**src/rtl/fetch_pc_nested_irq.sv**
```systemverilog
// fetch_pc_nested_irq
// Instruction-fetch PC unit with a prioritised, nestable interrupt return stack.
// It holds the PC register and drives the fetch address combinationally. The
// next PC comes from one of six sources: sequential, predicted branch,
// misprediction undo, register jump, interrupt vector or interrupt return.
//
// Ports:
//   clk, rst        clock, synchronous active-high reset
//   stall           hold the PC; blocks interrupt take and return
//   irq_req         level interrupt requests; bit 0 has the highest priority
//   irq_enable      global interrupt enable
//   branch_predict  redirect to branch_pc
//   branch_undo     misprediction; redirect to pc_not_taken
//   pcr_take        register jump to pcr
//   reti            return from interrupt
//   mem_addr        next PC and fetch address (combinational)
//   pc_plus_4       current PC + 4, wrapping
//   interrupt       interrupt taken this cycle
//   irq_id          id of the taken interrupt, else the active level (0 if none)
//   nest_level      return-stack occupancy
//   stack_full      occupancy equals STACK_DEPTH
//   stack_err       sticky flag, set by reti on an empty stack
//   flush           pipeline flush request
module fetch_pc_nested_irq #(
  parameter int                ADDR_W      = 32,
  parameter int                NUM_IRQ     = 4,
  parameter int                STACK_DEPTH = 4,
  parameter logic [ADDR_W-1:0] RESET_PC    = '0,
  parameter logic [ADDR_W-1:0] VEC_BASE    = 'h100,
  parameter int                VEC_STRIDE  = 16
) (
  input  logic                             clk,
  input  logic                             rst,
  input  logic                             stall,
  input  logic [NUM_IRQ-1:0]               irq_req,
  input  logic                             irq_enable,
  input  logic                             branch_predict,
  input  logic [ADDR_W-1:0]                branch_pc,
  input  logic                             branch_undo,
  input  logic [ADDR_W-1:0]                pc_not_taken,
  input  logic                             pcr_take,
  input  logic [ADDR_W-1:0]                pcr,
  input  logic                             reti,
  output logic [ADDR_W-1:0]                mem_addr,
  output logic [ADDR_W-1:0]                pc_plus_4,
  output logic                             interrupt,
  output logic [$clog2(NUM_IRQ)-1:0]       irq_id,
  output logic [$clog2(STACK_DEPTH+1)-1:0] nest_level,
  output logic                             stack_full,
  output logic                             stack_err,
  output logic                             flush
);

  localparam int ID_W   = $clog2(NUM_IRQ);
  localparam int PRIO_W = $clog2(NUM_IRQ + 1);
  localparam int LVL_W  = $clog2(STACK_DEPTH + 1);
  localparam int IDX_W  = (STACK_DEPTH > 1) ? $clog2(STACK_DEPTH) : 1;
  // Priority value one past the lowest real level means "no interrupt active".
  localparam logic [PRIO_W-1:0] PRIO_NONE = PRIO_W'(NUM_IRQ);

  function automatic logic [ADDR_W-1:0] vec_addr(input logic [PRIO_W-1:0] id);
    return VEC_BASE + ADDR_W'(id) * ADDR_W'(VEC_STRIDE);
  endfunction

  logic [ADDR_W-1:0] pc_p0;
  logic [LVL_W-1:0]  occ_p0;
  logic [PRIO_W-1:0] prio_p0;
  logic              err_p0;
  logic [ADDR_W-1:0] stk_addr [STACK_DEPTH];
  logic [PRIO_W-1:0] stk_prio [STACK_DEPTH];

  logic [ADDR_W-1:0] nb;
  logic              pend_vld;
  logic [PRIO_W-1:0] pend_id;
  logic [IDX_W-1:0]  top_idx;
  logic [IDX_W-1:0]  push_idx;
  logic [ADDR_W-1:0] top_addr;
  logic [PRIO_W-1:0] top_prio;
  logic              has_top;
  logic              ret_ok;
  logic              chain;
  logic [PRIO_W-1:0] elig_prio;
  logic              take;
  logic              pop;

  // ---- stage 0: next-PC selection and interrupt decision ----
  always_comb begin
    pend_vld = 1'b0;
    pend_id  = '0;
    // Scan from the top index down so the lowest set bit wins.
    for (int i = NUM_IRQ - 1; i >= 0; i--) begin
      if (irq_req[i]) begin
        pend_vld = 1'b1;
        pend_id  = PRIO_W'(i);
      end
    end
  end

  always_comb begin
    pc_plus_4 = pc_p0 + ADDR_W'(4);

    if (branch_undo)         nb = pc_not_taken;
    else if (pcr_take)       nb = pcr;
    else if (stall)          nb = pc_p0;
    else if (branch_predict) nb = branch_pc;
    else                     nb = pc_plus_4;

    has_top  = (occ_p0 != '0);
    top_idx  = IDX_W'(occ_p0 - LVL_W'(1));
    push_idx = IDX_W'(occ_p0);
    top_addr = stk_addr[top_idx];
    top_prio = stk_prio[top_idx];

    ret_ok   = reti & ~stall & ~branch_undo;
    // A return in the same cycle as a take drops to the popped level first,
    // so eligibility is judged against that level rather than the current one.
    chain     = ret_ok & has_top;
    elig_prio = chain ? top_prio : prio_p0;

    take = ~rst & irq_enable & ~stall & ~branch_undo & pend_vld &
           (pend_id < elig_prio) & (~stack_full | reti);
    pop  = ~rst & ret_ok & ~take;

    if (rst)                  mem_addr = RESET_PC;
    else if (take)            mem_addr = vec_addr(pend_id);
    else if (pop && has_top)  mem_addr = top_addr;
    else                      mem_addr = nb;

    interrupt = take;
    flush     = ~rst & (take | pop | branch_undo | pcr_take);

    if (take)                   irq_id = ID_W'(pend_id);
    else if (prio_p0 < PRIO_NONE) irq_id = ID_W'(prio_p0);
    else                        irq_id = '0;
  end

  assign nest_level = occ_p0;
  assign stack_full = (occ_p0 == LVL_W'(STACK_DEPTH));
  assign stack_err  = err_p0;

  // ---- stage 0 -> 1: PC, priority and stack-control registers ----
  always_ff @(posedge clk) begin
    if (rst) begin
      pc_p0   <= RESET_PC;
      occ_p0  <= '0;
      prio_p0 <= PRIO_NONE;
      err_p0  <= 1'b0;
    end else begin
      pc_p0 <= mem_addr;
      if (take) begin
        prio_p0 <= pend_id;
        // A tail-chain reuses the popped entry as-is, so occupancy stays put.
        if (!chain) occ_p0 <= occ_p0 + LVL_W'(1);
      end else if (pop) begin
        if (has_top) begin
          prio_p0 <= top_prio;
          occ_p0  <= occ_p0 - LVL_W'(1);
        end else begin
          err_p0 <= 1'b1;
        end
      end
    end
  end

  // Stack contents are plain data; occupancy alone defines validity.
  always_ff @(posedge clk) begin
    if (take && !chain) begin
      stk_addr[push_idx] <= nb;
      stk_prio[push_idx] <= prio_p0;
    end
  end

endmodule

```
**config.mk**
```make
export PLATFORM = asap7
export DESIGN_NAME = fetch_pc_nested_irq
export DESIGN_NICKNAME = d
export VERILOG_FILES = /design/src/rtl/fetch_pc_nested_irq.sv
export SDC_FILE = /design/constraint.sdc
export NUM_CORES = 1
export LEC_CHECK = 0
export BUFFER_PORTS_ARGS = -buffer_cell BUFx2_ASAP7_75t_R
export CAP_MARGIN = 20
export CORE_AREA = 2 2 20.8 35
export CORNER = WC
export CTS_CLUSTER_SIZE = 16
export DETAILED_ROUTE_END_ITERATION = 10
export DIE_AREA = 0 0 22.8 37
export PLACE_DENSITY = 0.48
export SYNTH_ARGS = -nofsm -noshare
export SYNTH_HDL_FRONTEND = slang
export SYNTH_SLANG_ARGS = --single-unit
```
**constraint.sdc**
```tcl
# times in ps, capacitances in fF
create_clock -name clk -period 850 [get_ports clk]
set_input_delay 170 -clock clk [delete_from_list [all_inputs] [get_ports clk]]
set_output_delay 170 -clock clk [all_outputs]
set_load 1 [all_outputs]
```
**asap7_excerpts/config.mk**
```make
# Excerpt of asap7/config.mk
# A value set with ?= is a default, which the design's own settings replace.
export DONT_USE_CELLS          = *x1p*_ASAP7* *xp*_ASAP7*
export DONT_USE_CELLS          += SDF* ICG*
export IO_PLACER_H             ?= M4
export IO_PLACER_V             ?= M5
export PLACE_DENSITY ?= 0.60
export MIN_ROUTING_LAYER       ?= M2
export MIN_CLK_ROUTING_LAYER   ?= M4
export MAX_ROUTING_LAYER       ?= M7
```
**asap7_excerpts/tech.lef**
```lef
# Excerpt of asap7/lef/asap7_tech_1x_201209.lef
LAYER M1
  TYPE ROUTING ;
  DIRECTION VERTICAL ;
  PITCH 0.036 ;
  WIDTH 0.018 ;
END M1
LAYER M2
  TYPE ROUTING ;
  DIRECTION HORIZONTAL ;
  WIDTH 0.018 ;
  PITCH 0.045 0.036 ;
END M2
LAYER M3
  TYPE ROUTING ;
  DIRECTION VERTICAL ;
  PITCH 0.036 ;
  WIDTH 0.018 ;
END M3
LAYER M4
  TYPE ROUTING ;
  DIRECTION HORIZONTAL ;
  PITCH 0.048 ;
  WIDTH 0.024 ;
END M4
LAYER M5
  TYPE ROUTING ;
  DIRECTION VERTICAL ;
  PITCH 0.048 ;
  WIDTH 0.024 ;
END M5
LAYER M6
  TYPE ROUTING ;
  DIRECTION HORIZONTAL ;
  PITCH 0.064 ;
  WIDTH 0.032 ;
END M6
LAYER M7
  TYPE ROUTING ;
  DIRECTION VERTICAL ;
  PITCH 0.064 ;
  WIDTH 0.032 ;
  TYPE ROUTING ;
  DIRECTION VERTICAL ;
END M7
# Excerpt of asap7/lef/asap7sc7p5t_28_R_1x_220121a.lef
SITE asap7sc7p5t
  CLASS CORE ;
  SIZE 0.054 BY 0.270 ;
END asap7sc7p5t
```
**asap7_excerpts/setRC.tcl**
```tcl
# Excerpt of asap7/setRC.tcl
# Resistance in kohm and capacitance in fF, per um of wire. Final timing uses extracted values instead.
set_layer_rc -layer M2 -resistance 4.62311E-02 -capacitance 1.84542E-01
set_layer_rc -layer M3 -resistance 3.63251E-02 -capacitance 1.53955E-01
set_layer_rc -layer M4 -resistance 2.03083E-02 -capacitance 1.89434E-01
set_layer_rc -layer M5 -resistance 1.93005E-02 -capacitance 1.71593E-01
set_layer_rc -layer M6 -resistance 1.18619E-02 -capacitance 1.76146E-01
set_layer_rc -layer M7 -resistance 1.25311E-02 -capacitance 1.47030E-01
set_wire_rc -signal -resistance 3.23151E-02 -capacitance 1.73323E-01
set_wire_rc -clock -resistance 5.13971E-02 -capacitance 1.44549E-01
```
**asap7_excerpts/cells.lib**
```liberty
/* Excerpt of the cell library that the flow read, with its values unchanged. Cells: for some kinds
   of gate, the type with the most instances after synthesis of run 1. Some cells of the worst setup
   path after synthesis of run 1 are included. Some of that path's arcs have their delay table, in
   full. The other tables are samples, cut to their first index points. All files have the units and
   conditions of the first. Everything else is left out. */
/* asap7/lib/NLDM/asap7sc7p5t_INVBUF_RVT_SS_nldm_220122.lib.gz */
library (asap7sc7p5t_INVBUF_RVT_SS_nldm_211120) {
  delay_model : table_lookup;
  capacitive_load_unit (1,ff);
  leakage_power_unit : "1pW";
  time_unit : "1ps";
  voltage_unit : "1V";
  nom_temperature : 100;
  nom_voltage : 0.63;
  operating_conditions (PVT_0P63V_100C) {
    process : 1;
    temperature : 100;
    voltage : 0.63;
  }
  lu_table_template (delay_template_7x7_x1) {
    variable_1 : input_net_transition;
    variable_2 : total_output_net_capacitance;
  }
  cell (BUFx2_ASAP7_75t_R) {
    area : 0.0729;
    leakage_power () {
      value : 1885.9;
    }
    pin (Y) {
      direction : output;
      function : "A";
      timing () {
        related_pin : "A";
        timing_sense : positive_unate;
        timing_type : combinational;
        cell_fall (delay_template_7x7_x1) {
          index_1 ("5, 10, 20, 40, 80, 160, 320");
          index_2 ("1.44, 2.88, 5.76, 11.52, 23.04, 46.08, 92.16");
          values ( \
            "27.6902, 32.3373, 40.2369, 54.6986, 82.7959, 138.678, 250.223", \
            "29.3422, 33.9744, 41.8852, 56.3616, 84.4575, 140.361, 251.908", \
            "32.9584, 37.607, 45.5072, 60.0092, 88.1342, 144.035, 255.588", \
            "39.9892, 44.6455, 52.5143, 66.8659, 94.9252, 150.788, 262.339", \
            "51.0861, 56.051, 64.2226, 78.8034, 106.827, 162.144, 273.686", \
            "65.5947, 71.0918, 79.6918, 94.6481, 122.853, 178.479, 288.892", \
            "84.2326, 90.3932, 99.7744, 115.247, 143.56, 199.475, 310.949" \
          );
        }
      }
    }
    pin (A) {
      direction : input;
      capacitance : 0.5065;
      rise_capacitance : 0.5065;
      fall_capacitance : 0.506375;
    }
  }
}
/* asap7/lib/NLDM/asap7sc7p5t_OA_RVT_SS_nldm_211120.lib.gz */
library (asap7sc7p5t_OA_RVT_SS_nldm_211120) {
  lu_table_template (delay_template_7x7_x1) {
    variable_1 : input_net_transition;
    variable_2 : total_output_net_capacitance;
  }
  cell (OA21x2_ASAP7_75t_R) {
    area : 0.10206;
    leakage_power () {
      value : 2495.68;
    }
    pin (Y) {
      direction : output;
      function : "(A1 * B) + (A2 * B)";
      timing () {
        related_pin : "A2";
        timing_sense : positive_unate;
        timing_type : combinational;
        cell_rise (delay_template_7x7_x1) {
          index_1 ("5, 10, 20, 40, 80, 160, 320");
          index_2 ("1.44, 2.88, 5.76, 11.52, 23.04, 46.08, 92.16");
          values ( \
            "29.5848, 35.3592, 45.4641, 64.3641, 101.466, 175.329, 322.85", \
            "31.1378, 36.9426, 47.0642, 66.0335, 103.02, 176.994, 324.393", \
            "34.4244, 40.1702, 50.2731, 69.1992, 106.305, 180.182, 327.698", \
            "40.7443, 46.4653, 56.5357, 75.4078, 112.544, 186.43, 333.962", \
            "50.5105, 56.3339, 66.6191, 85.5884, 122.577, 196.467, 344.012", \
            "64.0367, 69.9439, 80.5234, 99.415, 136.62, 210.302, 357.714", \
            "82.2653, 89.0499, 99.8085, 118.842, 156.047, 230.186, 377.94" \
          );
        }
      }
    }
    pin (A1) {
      direction : input;
      capacitance : 0.513005;
      rise_capacitance : 0.508331;
      fall_capacitance : 0.513005;
    }
    pin (A2) {
      direction : input;
      capacitance : 0.542924;
      rise_capacitance : 0.542924;
      fall_capacitance : 0.542145;
    }
    pin (B) {
      direction : input;
      capacitance : 0.531608;
      rise_capacitance : 0.531608;
      fall_capacitance : 0.525547;
    }
  }
}
/* asap7/lib/NLDM/asap7sc7p5t_SEQ_RVT_SS_nldm_220123.lib */
library (asap7sc7p5t_SEQ_RVT_SS_nldm_220123) {
  power_lut_template (passive_power_template_7x1) {
    variable_1 : input_transition_time;
  }
  cell (DFFHQNx1_ASAP7_75t_R) {
    area : 0.2916;
    leakage_power () {
      value : 3148.24;
    }
    pin (QN) {
      direction : output;
      function : "IQN";
    }
    pin (CLK) {
      direction : input;
      capacitance : 0.446638;
      rise_capacitance : 0.446567;
      fall_capacitance : 0.446638;
      internal_power () {
        when : "(!D * !QN)";
        fall_power (passive_power_template_7x1) {
          index_1 ("5, 10, 20");
          values ( \
            "0.451302, 0.449199, 0.445102" \
          );
        }
      }
    }
    pin (D) {
      direction : input;
      capacitance : 0.524726;
      rise_capacitance : 0.524726;
      fall_capacitance : 0.518657;
    }
    ff (IQN,IQNN) {
      clocked_on : "CLK";
      next_state : "!D";
    }
  }
}
/* asap7/lib/NLDM/asap7sc7p5t_SIMPLE_RVT_SS_nldm_211120.lib.gz */
library (asap7sc7p5t_SIMPLE_RVT_SS_nldm_211120) {
  cell (NAND2x1_ASAP7_75t_R) {
    area : 0.08748;
    leakage_power () {
      value : 1019.9;
    }
    pin (Y) {
      direction : output;
      function : "(!A) + (!B)";
    }
    pin (A) {
      direction : input;
      capacitance : 0.924899;
      rise_capacitance : 0.924899;
      fall_capacitance : 0.89242;
    }
    pin (B) {
      direction : input;
      capacitance : 0.924444;
      rise_capacitance : 0.924352;
      fall_capacitance : 0.924444;
    }
  }
}
```
### Cells and area after synthesis of run 1, for the excerpt's cell types

Instances and area:

| cell | count | area (µm²) |
|---|---|---|
| DFFHQNx1 | 179 | 52.196 |
| NAND2x1 | 159 | 13.909 |
| OA21x2 | 142 | 14.493 |
| BUFx2 | 137 | 9.987 |
| other types (35) | 619 | 61.659 |
| total | 1236 | 152.244 |

### Cell delays on the worst setup path before layout of run 1

OpenSTA, ideal clock, no wires.

| launch | value |
|---|---|
| kind | input to output |
| arrival at the input port | 170.0 ps |

Arc by arc:

| cell | timing arc | edge in and out | input transition (ps) | load (fF) | cell delay (ps) | arrival at the output (ps) |
|---|---|---|---|---|---|---|
| BUFx2 | A->Y | fall->fall | 0.0 | 4.99 | 36.5 | 206.5 |
| NOR2x1 | A->Y | fall->rise | 31.8 | 2.66 | 34.1 | 240.5 |
| OA211x2 | B->Y | rise->rise | 45.8 | 0.51 | 45.2 | 285.7 |
| BUFx2 | A->Y | rise->rise | 16.6 | 3.86 | 37.2 | 322.9 |
| AO211x2 | B->Y | rise->rise | 33.2 | 1.51 | 42.6 | 365.5 |
| OA21x2 | A2->Y | rise->rise | 21.9 | 3.11 | 41.6 | 407.1 |
| OAI21x1 | B->Y | rise->fall | 30.5 | 1.57 | 23.4 | 430.5 |
| AND2x2 | B->Y | fall->fall | 26.4 | 1.01 | 34.6 | 465.1 |
| BUFx2 | A->Y | fall->fall | 13.7 | 4.24 | 39.0 | 504.1 |
| BUFx2 | A->Y | fall->fall | 28.3 | 3.68 | 42.7 | 546.9 |
| OA211x2 | C->Y | fall->fall | 25.8 | 0.51 | 58.3 | 605.2 |
| BUFx2 | A->Y | fall->fall | 19.7 | 1.00 | 31.4 | 636.6 |

| at the end point | value |
|---|---|
| data arrival time | 636.6 ps |
| required time | 680.0 ps |
| path slack | 43.4 ps |

==> metrics.yaml, run 1 <==
sta:
  fmax_mhz: 1160
  layout_setup_ws_ps: -14.0
  whs_ps: 81.3
  hold_viol_final: 0
  worst_pin_slew_ps: 250
  finalMaxSlewViolations: 0
  setup_viol: 13
  fin_crit_sh_pct: 102
  slew_headroom_pct: 21.9
  finalSetupTns_ps: -32.1
  fin_worst_skew_ps: 9.71
  period_needed_ps: 864
  rsz0062_at_grt: "true"
setup_path:
  r2r_start: "nest_level[1]$_SDFFE_PP0P_"
  slowest_stage: "DFFHQNx1"
  crit_required_ps: 680
  reg2reg_depth: 8
  critPathKind: "reg2out"
  worstPathCellList: "OR5x1 > OR3x2 > OR4x1 > AO21x1 > OA211x2 > AO222x2 > OA211x2 > BUFx3"
  startpoint: "pc_p0[4]$_SDFF_PP0_"
  crit_path_max_incr_delay_ps: 96
  r2r_slack_ps: 160
  crit_path_max_fanout: 6
  endpoint_kind: "output pin"
  cp-start-kind: "flop"
  worstReg2RegEnd: "stk_addr[3][21]$_DFFE_PP_"
  cpMostUsedCell: "OA211x2"
  worstPathArrival_ps: 694
synth:
  ys_types: 39
  synth_nets: 1344
  syn_area_sq_um: 152
  ys_ff_latch: 179
  ys_seq_area_share_pct: 34.3
  syn_inst: 1236
  syn_avg_cell_area_sq_um: 0.123
  yosysWarningCount: 1
  synth_flop_cell: "DFFHQNx1"
  ys_async_sr_fraction_pct: 0
finish:
  antenna_cells: 0
  final_cell_mix: "BUFx2 (225), DFFHQNx1 (177), NAND2x1 (158)"
  syn2layout_area_growth_pct: 17.3
  fin_util_pct: 29.2
  nets: 1509
  drive_gt1_share_pct: 51.8
  design_area_sq_um: 179
  final_common_cell: "BUFx2"
  n_fill_cell: 2870
power_and_ir_drop:
  total_power_mw: 0.542
  cellPowerDensity_nw_per_um2: 3040
  irDropWorstVdd_v: 0.00108
  p_leak_nw: 2360
global_route:
  grt.total_usage_pct: 6.46
  grt_max_degree: 70
  gr-total-overflow: 0
  grt_pass1_vias: 10856
  grt_pass1_wl_microns: 6760
worst_hold_path:
  min_to: "stk_addr[3][28]$_DFFE_PP_"
  hp-class: "reg2reg"
  holdPathStages: 1
  holdCritStartpoint: "stk_addr[3][28]$_DFFE_PP_"
routing:
  routedWlPerCell_microns: 2.86
  final_antenna_net_count: 0
  drc: 0
  via_count: 12101
  route.m3.wl_microns: 2310
  viasPerCell: 7.34
  drt-total-wl_microns: 4710
  dr.pass1.iters: 6
  dr_wl_m4_microns: 383
  drt-m2-wl_microns: 1900
  drt_iter0_markers: 259
floorplanning:
  fp.dieH_microns: 37
  die_w_microns: 22.8
  num_io_pins: 181
  start_util_pct: 24.9
  die_area_sq_um: 844
  row_count: 121
  core_area_sq_um: 612
cts:
  htreeDepth: 4
  cts_buffer_depth: 3
  clock-root-buffer: "BUFx8"
  insertion_delay_ps: 124
  cts_tree: "done"
  hold_buffers: 0
  cts_made_buffers: 25
  cts.sinks: 179
  clkTransAtPathRegs_ps: 26
placed_design:
  io_buffers: 180
  dpl_cell_area_sq_um: 166
  hpwl_microns: 3400
  gp_congestion: 0.595
outcome:
  violations: "setup timing"
  status: "finished with violations"
job:
  max_cap_viol_count: 0
## synth_stat cells, types with 2 or more instances
| cell | n | area share, % |
|---|---|---|
| AND2x2 | 58 | 3.3 |
| AND3x1 | 13 | 0.75 |
| AND4x1 | 2 | 0.13 |
| AND5x1 | 3 | 0.23 |
| AO21x1 | 68 | 3.9 |
| AO221x1 | 27 | 2.6 |
| AO222x2 | 11 | 1.3 |
| AO22x1 | 7 | 0.60 |
| AOI211x1 | 5 | 0.57 |
| AOI21x1 | 23 | 1.8 |
| AOI22x1 | 2 | 0.19 |
| BUFx2 | 137 | 6.6 |
| BUFx3 | 3 | 0.17 |
| BUFx6f | 4 | 0.38 |
| DFFHQNx1 | 179 | 34 |
| INVx1 | 100 | 2.9 |
| NAND2x1 | 159 | 9.1 |
| NAND3x1 | 3 | 0.32 |
| NOR2x1 | 23 | 1.3 |
| NOR3x1 | 2 | 0.21 |
| OA211x2 | 125 | 9.6 |
| OA21x2 | 142 | 9.5 |
| OA222x2 | 3 | 0.34 |
| OA22x2 | 5 | 0.48 |
| OAI21x1 | 14 | 1.1 |
| OR2x2 | 28 | 1.6 |
| OR3x1 | 45 | 2.6 |
| OR4x1 | 12 | 0.80 |
| OR4x2 | 3 | 0.23 |
| OR5x1 | 7 | 0.54 |
| XNOR2x2 | 12 | 1.3 |
| XOR2x2 | 4 | 0.42 |
## registers in the layout, indices dropped and copies added, names as in the netlist
name / flops
pc_p0: 32
prio_p0: 3
nest_level: 3
stk_addr: 128
stack_err: 1
stk_prio: 12
## repair_timing
item                                    CTS  global route
setup buffers                            30            19
endpoints found under the setup margin   33            32
gates resized for setup                  24            41
cloned                                    0             2
pin swaps                                21            27
## cell type report
type,instances,area (sq um),share of cell area (%)
inverter,100,4.42,2.47
clock inverter,1,0.0729,0.0408
multi-input combinational,812,85.3,47.8
clock buffer,31,6.28,3.52
timing repair buffer,283,23.1,13.0
tap,242,7.06,3.95
sequential,179,52.2,29.3
## power breakdown
group | internal [mW] | switching (mW)
logic | 0.0633 | 0.0479
registers | 0.228 | 0.0126
clock network | 0.116 | 0.0725
total | 0.407 | 0.133
## worst max-delay path by stage
stage / slack [ps] / endpoint / cells after the start
2_1_floorplan: 43 / mem_addr[0] / 12
3_3_place_gp: 49 / mem_addr[9] / 10
3_5_place_dp: 45 / mem_addr[3] / 10
4_1_cts: -17 / mem_addr[14] / 8
5_1_grt: -30 / mem_addr[14] / 8
6_report: -14 / mem_addr[14] / 8
## routing by layer
| metal | part of all wire, % | track usage [%] |
|---|---|---|
| M2 | 40 | 14.2 |
| M3 | 49 | 13.4 |
| M4 | 8.1 | 2.05 |
| M5 | 2.4 | 1.66 |
| M6 | 0 | 0 |
| M7 | 0 | 0 |
## critical path, delay by kind of cell (launching register included)
| kind | cells | cell delay (ps) |
|---|---|---|
| buf+inv | 1 | 30 |
| flops | 1 | 96 |
| simple gates | 3 | 241 |
| compound gates | 4 | 201 |
## per-stage QoR
step           setup slack (ps)  std cells
2_1_floorplan              43.4       1236
6_report                  -14.0       1648
3_3_place_gp               48.9       1566
5_1_grt                   -29.9       1648
3_5_place_dp               45.0       1566
4_1_cts                   -17.0       1628
## kinds of logic after synthesis
family / synth area share [%]
buffers and inverters: 10.2
AO/OA/AOI/OAI: 32.4
XOR/XNOR: 1.80
AND/OR/NAND/NOR: 21.3
flip-flops: 34.3
No activity file was read; power rests on OpenSTA's default activity.
==> run 2, diff against run 1 <==
--- a/config.mk
+++ b/config.mk
@@ -6,13 +6,12 @@
 export NUM_CORES = 1
 export LEC_CHECK = 0
 export BUFFER_PORTS_ARGS = -buffer_cell BUFx2_ASAP7_75t_R
-export CAP_MARGIN = 20
+export CAP_MARGIN = 10
 export CORE_AREA = 2 2 20.8 35
 export CORNER = WC
 export CTS_CLUSTER_SIZE = 16
 export DETAILED_ROUTE_END_ITERATION = 10
 export DIE_AREA = 0 0 22.8 37
-export PLACE_DENSITY = 0.48
 export SYNTH_ARGS = -nofsm -noshare
 export SYNTH_HDL_FRONTEND = slang
 export SYNTH_SLANG_ARGS = --single-unit
==> metrics.yaml, run 2 (synthesized netlist as in run 1, its figures left out) <==
cts:
  cts_tree: "done"  # unchanged
  cts_made_buffers: 25  # unchanged
  htreeDepth: 4  # unchanged
  cts.sinks: 179  # unchanged
  hold_buffers: 0  # unchanged
  insertion_delay_ps: 124  # about the same
  cts_buffer_depth: 3  # unchanged
  clkTransAtPathRegs_ps: 24  # was 26 ps
  clock-root-buffer: "BUFx8"  # unchanged
setup_path:
  crit_path_max_fanout: 4  # was 6
  critPathKind: "reg2out"  # unchanged
  crit_family: "simple AND/OR/NAND/NOR gates"  # unchanged
  crit_required_ps: 680  # about the same
  reg2reg_depth: 10  # was 8
  worstPathCellList: "OR5x1 > OR4x2 > OR3x1 > XNOR2x1 > OA211x2 > AO221x2 > OA211x2 > BUFx3"  # was OR5x1 > OR3x2 > OR4x1 > AO21x1 > OA211x2 > AO222x2 > OA211x2 > BUFx3
  crit_buf_inv: 1  # unchanged
  crit_path_max_incr_delay_ps: 91  # was 96 ps
  cpMostUsedCell: "OA211x2"  # unchanged
  slowest_stage: "OR5x1"  # was DFFHQNx1
  cp.depth: 8  # unchanged
  worstPathArrival_ps: 689  # was 694 ps
  cp-start-kind: "flop"  # unchanged
  endpoint_kind: "output pin"  # unchanged
sta:
  slew_headroom_pct: 32.4  # was 21.9%
  finalSetupTns_ps: -17.2  # was -32.1 ps
  fin_worst_skew_ps: 9.14  # was 9.71 ps
  rsz0062_at_grt: "true"  # unchanged
  period_needed_ps: 859  # was 864 ps
  layout_setup_ws_ps: -8.88  # was -14.0 ps
  worst_pin_slew_ps: 216  # was 250 ps
  finalMaxSlewViolations: 0  # unchanged
  hold_viol_final: 0  # unchanged
  whs_ps: 80.8  # was 81.3 ps
  setup_viol: 2  # was 13
  fin_crit_sh_pct: 101  # was 102%
  fmax_mhz: 1160  # about the same
worst_hold_path:
  hp-class: "reg2reg"  # unchanged
  holdPathStages: 1  # unchanged
global_route:
  grt.total_usage_pct: 6.19  # was 6.46%
  gr-total-overflow: 0  # unchanged
  grt_pass1_vias: 10950  # was 10,856
  grt_max_degree: 70  # unchanged
  grt_pass1_wl_microns: 6560  # was 6760 microns
finish:
  largest_register_ffs: 128  # unchanged
  reg.largest.list: "stk_addr (128), pc_p0 (32), stk_prio (12)"  # unchanged
  antenna_cells: 0  # unchanged
  drive_gt1_share_pct: 52.1  # was 51.8%
  syn2layout_area_growth_pct: 18.0  # was 17.3%
  n_fill_cell: 2745  # was 2,870
  final_common_cell: "BUFx2"  # unchanged
  largest_register: "stk_addr"  # unchanged
  nets: 1518  # was 1,509
  layout.cells.non_filler: 1658  # was 1,648
  final_cell_mix: "BUFx2 (230), DFFHQNx1 (177), NAND2x1 (157)"  # was BUFx2 (225), DFFHQNx1 (177), NAND2x1 (158)
floorplanning:
  die_w_microns: 22.8  # unchanged
  start_util_pct: 24.9  # unchanged
  row_count: 121  # unchanged
  die_area_sq_um: 844  # unchanged
  core_area_sq_um: 612  # unchanged
  fp.dieH_microns: 37  # unchanged
  num_io_pins: 181  # unchanged
job:
  max_cap_viol_count: 0  # unchanged
placed_design:
  gp_congestion: 0.593  # was 0.595
  io_buffers: 180  # unchanged
  dp.cells: 1567  # was 1,566
  hpwl_microns: 3320  # was 3400 microns
routing:
  routedWlPerCell_microns: 2.73  # was 2.86 microns
  final_antenna_net_count: 0  # unchanged
  drc: 0  # unchanged
  via_count: 12304  # was 12,101
  drt_iter0_markers: 286  # was 259
  dr.pass1.iters: 4  # was 6
  drt-total-wl_microns: 4530  # was 4710 microns
  viasPerCell: 7.42  # was 7.34
outcome:
  status: "finished with violations"  # unchanged
  violations: "setup timing"  # unchanged
power_and_ir_drop:
  p_leak_nw: 2370  # was 2360 nW
  irDropWorstVdd_v: 0.000960  # was 0.00108 V
  cellPowerDensity_nw_per_um2: 3100  # was 3040 nW/um^2
[run 2: cell count changes in the layout (fill, tap and decap cells not counted), moves of 2 or more]
cell / delta
BUFx3: +2
BUFx4f: +2
INVx2: -2
BUFx6f: -4
BUFx5: +2
BUFx2: +5
BUFx4: +2
[run 2: area by class of cell]
class | instances | area (sq um) | area share [%]
timing repair buffer | 291 | 23.5 | 13.1
inverter | 100 | 4.43 | 2.47
sequential | 179 | 52.2 | 29.1
multi-input combinational | 813 | 85.5 | 47.6
tap | 242 | 7.06 | 3.93
clock buffer | 33 | 7.01 | 3.90
[run 2: path summary, 6_finish.rpt]
path	slack, ps	from	end
setup / recovery	-9	pc_p0[11]$_SDFF_PP0_	mem_addr[31]
hold / removal	81	stk_addr[3][28]$_DFFE_PP_	stk_addr[3][28]$_DFFE_PP_
setup reg to reg	158	nest_level[1]$_SDFFE_PP0P_	stk_addr[1][20]$_DFFE_PP_
hold reg to reg	81	stk_addr[3][28]$_DFFE_PP_	stk_addr[3][28]$_DFFE_PP_
[run 2: worst reg2reg max path: stages, from the launching register on]
cell and delay (ps):
DFFHQNx3 123, BUFx6f 41, NAND2x2 22, INVx1 41, AO21x2 48, BUFx3 75
OA211x2 120, NAND3x1 46, BUFx5 69, OR2x2 55, OA21x2 30
[run 2: metrics by stage]
step / instance area, sq um / utilization (%) / setup WS, ps / total power [mW]
after CTS: 177 / 28.8 / -11.7 / 0.556
after global placement: 166 / 27.1 / 52.2 / 0.353
final: 180 / 29.4 / -8.88 / 0.557
after global routing: 180 / 29.4 / -22.3 / 0.572
after floorplan: 152 / - / 43.4 / 0.332
after detailed placement: 166 / 27.1 / 48.1 / 0.354
[run 2: per-layer routing]
layer	routed length (microns)	part of all wire (%)	track usage (%)
M2	1710	38	13.1
M3	2210	49	12.7
M4	489	11	2.56
M5	116	2.6	1.65
M6	0	0	0
M7	0	0	0
[run 2: what timing repair did]
| item | in CTS | in global routing |
|---|---|---|
| endpoints found under the setup margin | 34 | 31 |
| gates resized for setup | 26 | 44 |
| pin swaps | 24 | 39 |
| hold endpoints to repair | 0 | 0 |
| gates cloned | 0 | 6 |
| setup buffers | 32 | 20 |
[run 2: power by group]
group / leakage [nW] / total [mW] / internal, mW / switching [mW]
clock: 142 / 0.203 / 0.130 / 0.0726
sequential: 545 / 0.241 / 0.228 / 0.0128
combinational: 1690 / 0.114 / 0.0641 / 0.0479
total: 2370 / 0.557 / 0.422 / 0.133
==> run 3, diff against run 2 <==
--- a/config.mk
+++ b/config.mk
@@ -15,3 +15,4 @@
 export SYNTH_ARGS = -nofsm -noshare
 export SYNTH_HDL_FRONTEND = slang
 export SYNTH_SLANG_ARGS = --single-unit
+export TNS_END_PERCENT = 10
==> metrics.yaml, run 3 (synthesized netlist as in run 1, its figures left out) <==
routing:
  dr.pass1.iters: 5  # was 4
  drc: 0  # unchanged
  via_count: 12110  # was 12,304
  drt-total-wl_microns: 4440  # was 4530 microns
  viasPerCell: 7.45  # was 7.42
  drt_iter0_markers: 238  # was 286
  routedWlPerCell_microns: 2.73  # about the same
  final_antenna_net_count: 0  # unchanged
cts:
  hold_buffers: 0  # unchanged
  insertion_delay_ps: 124  # about the same
  clkTransAtPathRegs_ps: 23  # was 24 ps
  htreeDepth: 4  # unchanged
  cts_made_buffers: 25  # unchanged
  cts_buffer_depth: 3  # unchanged
  cts_tree: "done"  # unchanged
  cts.sinks: 179  # unchanged
  clock-root-buffer: "BUFx8"  # unchanged
power_and_ir_drop:
  p_clk_share_pct: 36.6  # was 36.4%
  internal_power_mw: 0.419  # was 0.422 mW
  cellPowerDensity_nw_per_um2: 3140  # was 3100 nW/um^2
  irDropWorstVdd_v: 0.000953  # was 0.000960 V
  pwr-share-comb_pct: 19.8  # was 20.4%
  p_leak_nw: 2300  # was 2370 nW
  switchingPower_mw: 0.132  # was 0.133 mW
  p_seq_share_pct: 43.6  # was 43.2%
  switching_share_pct: 23.9  # about the same
placed_design:
  gp_congestion: 0.593  # unchanged
  io_buffers: 180  # unchanged
  hpwl_microns: 3320  # unchanged
  dp.cells: 1567  # unchanged
global_route:
  use_m2_pct: 13.1  # about the same
  grt_pass1_wl_microns: 6540  # was 6560 microns
  grt_pass1_vias: 10909  # was 10,950
  grt_util_m4_pct: 2.54  # was 2.56%
  grt.total_usage_pct: 6.17  # was 6.19%
  gr-total-overflow: 0  # unchanged
  grt.m3_usage_pct: 12.7  # about the same
  grt_busiest_layer: "M2"  # unchanged
  grt_max_degree: 70  # unchanged
worst_hold_path:
  hp-class: "reg2reg"  # unchanged
  holdPathStages: 1  # unchanged
finish:
  nets: 1486  # was 1,518
  reg.largest.list: "stk_addr (128), pc_p0 (32), stk_prio (12)"  # unchanged
  drive_gt1_share_pct: 50.9  # was 52.1%
  layout.cells.non_filler: 1626  # was 1,658
  largest_register: "stk_addr"  # unchanged
  final_common_cell: "BUFx2"  # unchanged
  regArea_sq_um: 52.2  # unchanged
  multi_input_area_sq_um: 85.2  # was 85.5 sq um
  largest_register_ffs: 128  # unchanged
  syn2layout_area_growth_pct: 15.8  # was 18.0%
  antenna_cells: 0  # unchanged
  n_fill_cell: 2721  # was 2,745
  final_cell_mix: "BUFx2 (224), DFFHQNx1 (177), NAND2x1 (158)"  # was BUFx2 (230), DFFHQNx1 (177), NAND2x1 (157)
floorplanning:
  die_w_microns: 22.8  # unchanged
  core_area_sq_um: 612  # unchanged
  die_area_sq_um: 844  # unchanged
  fp.dieH_microns: 37  # unchanged
  num_io_pins: 181  # unchanged
  start_util_pct: 24.9  # unchanged
  row_count: 121  # unchanged
setup_path:
  reg2reg_depth: 9  # was 10
  critPathKind: "reg2out"  # unchanged
  crit_required_ps: 680  # about the same
  endpoint_kind: "output pin"  # unchanged
  cp-start-kind: "flop"  # unchanged
  crit_path_max_fanout: 4  # unchanged
  worstPathArrival_ps: 685  # was 689 ps
sta:
  fmax_mhz: 1170  # was 1160 MHz
  slew_headroom_pct: 32.7  # was 32.4%
  setup_viol: 2  # unchanged
  rsz0062_at_grt: "true"  # unchanged
  fin_worst_skew_ps: 9.48  # was 9.14 ps
  finalSetupTns_ps: -8.07  # was -17.2 ps
  whs_ps: 81.0  # was 80.8 ps
  period_needed_ps: 855  # was 859 ps
  fin_crit_sh_pct: 101  # about the same
  layout_setup_ws_ps: -4.55  # was -8.88 ps
  hold_viol_final: 0  # unchanged
  finalMaxSlewViolations: 0  # unchanged
  worst_pin_slew_ps: 216  # about the same
outcome:
  status: "finished with violations"  # unchanged
  violations: "setup timing"  # unchanged
job:
  max_cap_viol_count: 0  # unchanged
## run 3: cell count changes in the layout (fill, tap and decap cells not counted)
cell,previous run,this run
BUFx6f,11,8
BUFx3,39,21
AND2x6,1,0
BUFx4,4,1
BUFx12f,3,1
BUFx5,5,6
NAND2x2,2,1
NAND2x1,157,158
BUFx2,230,224
## run 3: power groups by stage
stage               sequential, mW  clock [mW]  combinational, mW
global route                 0.242       0.211              0.115
CTS                          0.241       0.205              0.109
global placement             0.249           0              0.105
detailed placement           0.249           0              0.105
finish                       0.241       0.203              0.110
floorplan                    0.247           0             0.0846
## run 3: layer usage
metal | vias up | wire length (microns)
M4 | 85 | 478
M7 | - | 0
M3 | 748 | 2140
M5 | 0 | 121
M6 | 0 | 0
M1 | 4558 | -
M2 | 6719 | 1700
## run 3: through the flow
step | area (sq um) | util, % | total power [mW] | setup slack (ps)
after floorplan | 152 | - | 0.332 | 43.4
after global placement | 166 | 27.1 | 0.353 | 52.2
after detailed placement | 166 | 27.1 | 0.354 | 48.1
after CTS | 175 | 28.7 | 0.555 | -11.7
after global routing | 176 | 28.8 | 0.568 | -21.2
final | 176 | 28.8 | 0.553 | -4.55
## run 3: repair_timing
item | CTS | global route
setup buffers | 22 | 4
endpoints found under the setup margin | 34 | 32
resized for setup | 19 | 21
pin swaps | 17 | 12
## run 3: worst paths after layout
kind                                            startpoint                         to  slack (ps)
worst max-delay path                  pc_p0[12]$_SDFF_PP0_               mem_addr[31]          -5
worst min-delay path             stk_addr[3][28]$_DFFE_PP_  stk_addr[3][28]$_DFFE_PP_          81
worst max register to register  nest_level[0]$_SDFFE_PP0P_  stk_addr[1][18]$_DFFE_PP_         172
worst min register to register   stk_addr[3][28]$_DFFE_PP_  stk_addr[3][28]$_DFFE_PP_          81
## run 3: cell type report
cell class,instances,share of cell area [%]
clock buffers,33,3.98
inverters,100,2.51
multi-input cells,812,48.3
flip-flops and latches,179,29.6
well taps,242,4.00
repair buffers,260,11.5
## run 3: critical path, stage by stage (launching register included)
cell	delay, ps
DFFHQNx1	83
OR5x1	91
OR4x2	88
OR3x1	66
XNOR2x1	40
OA211x2	55
AO221x2	58
OA211x2	50
BUFx3	30
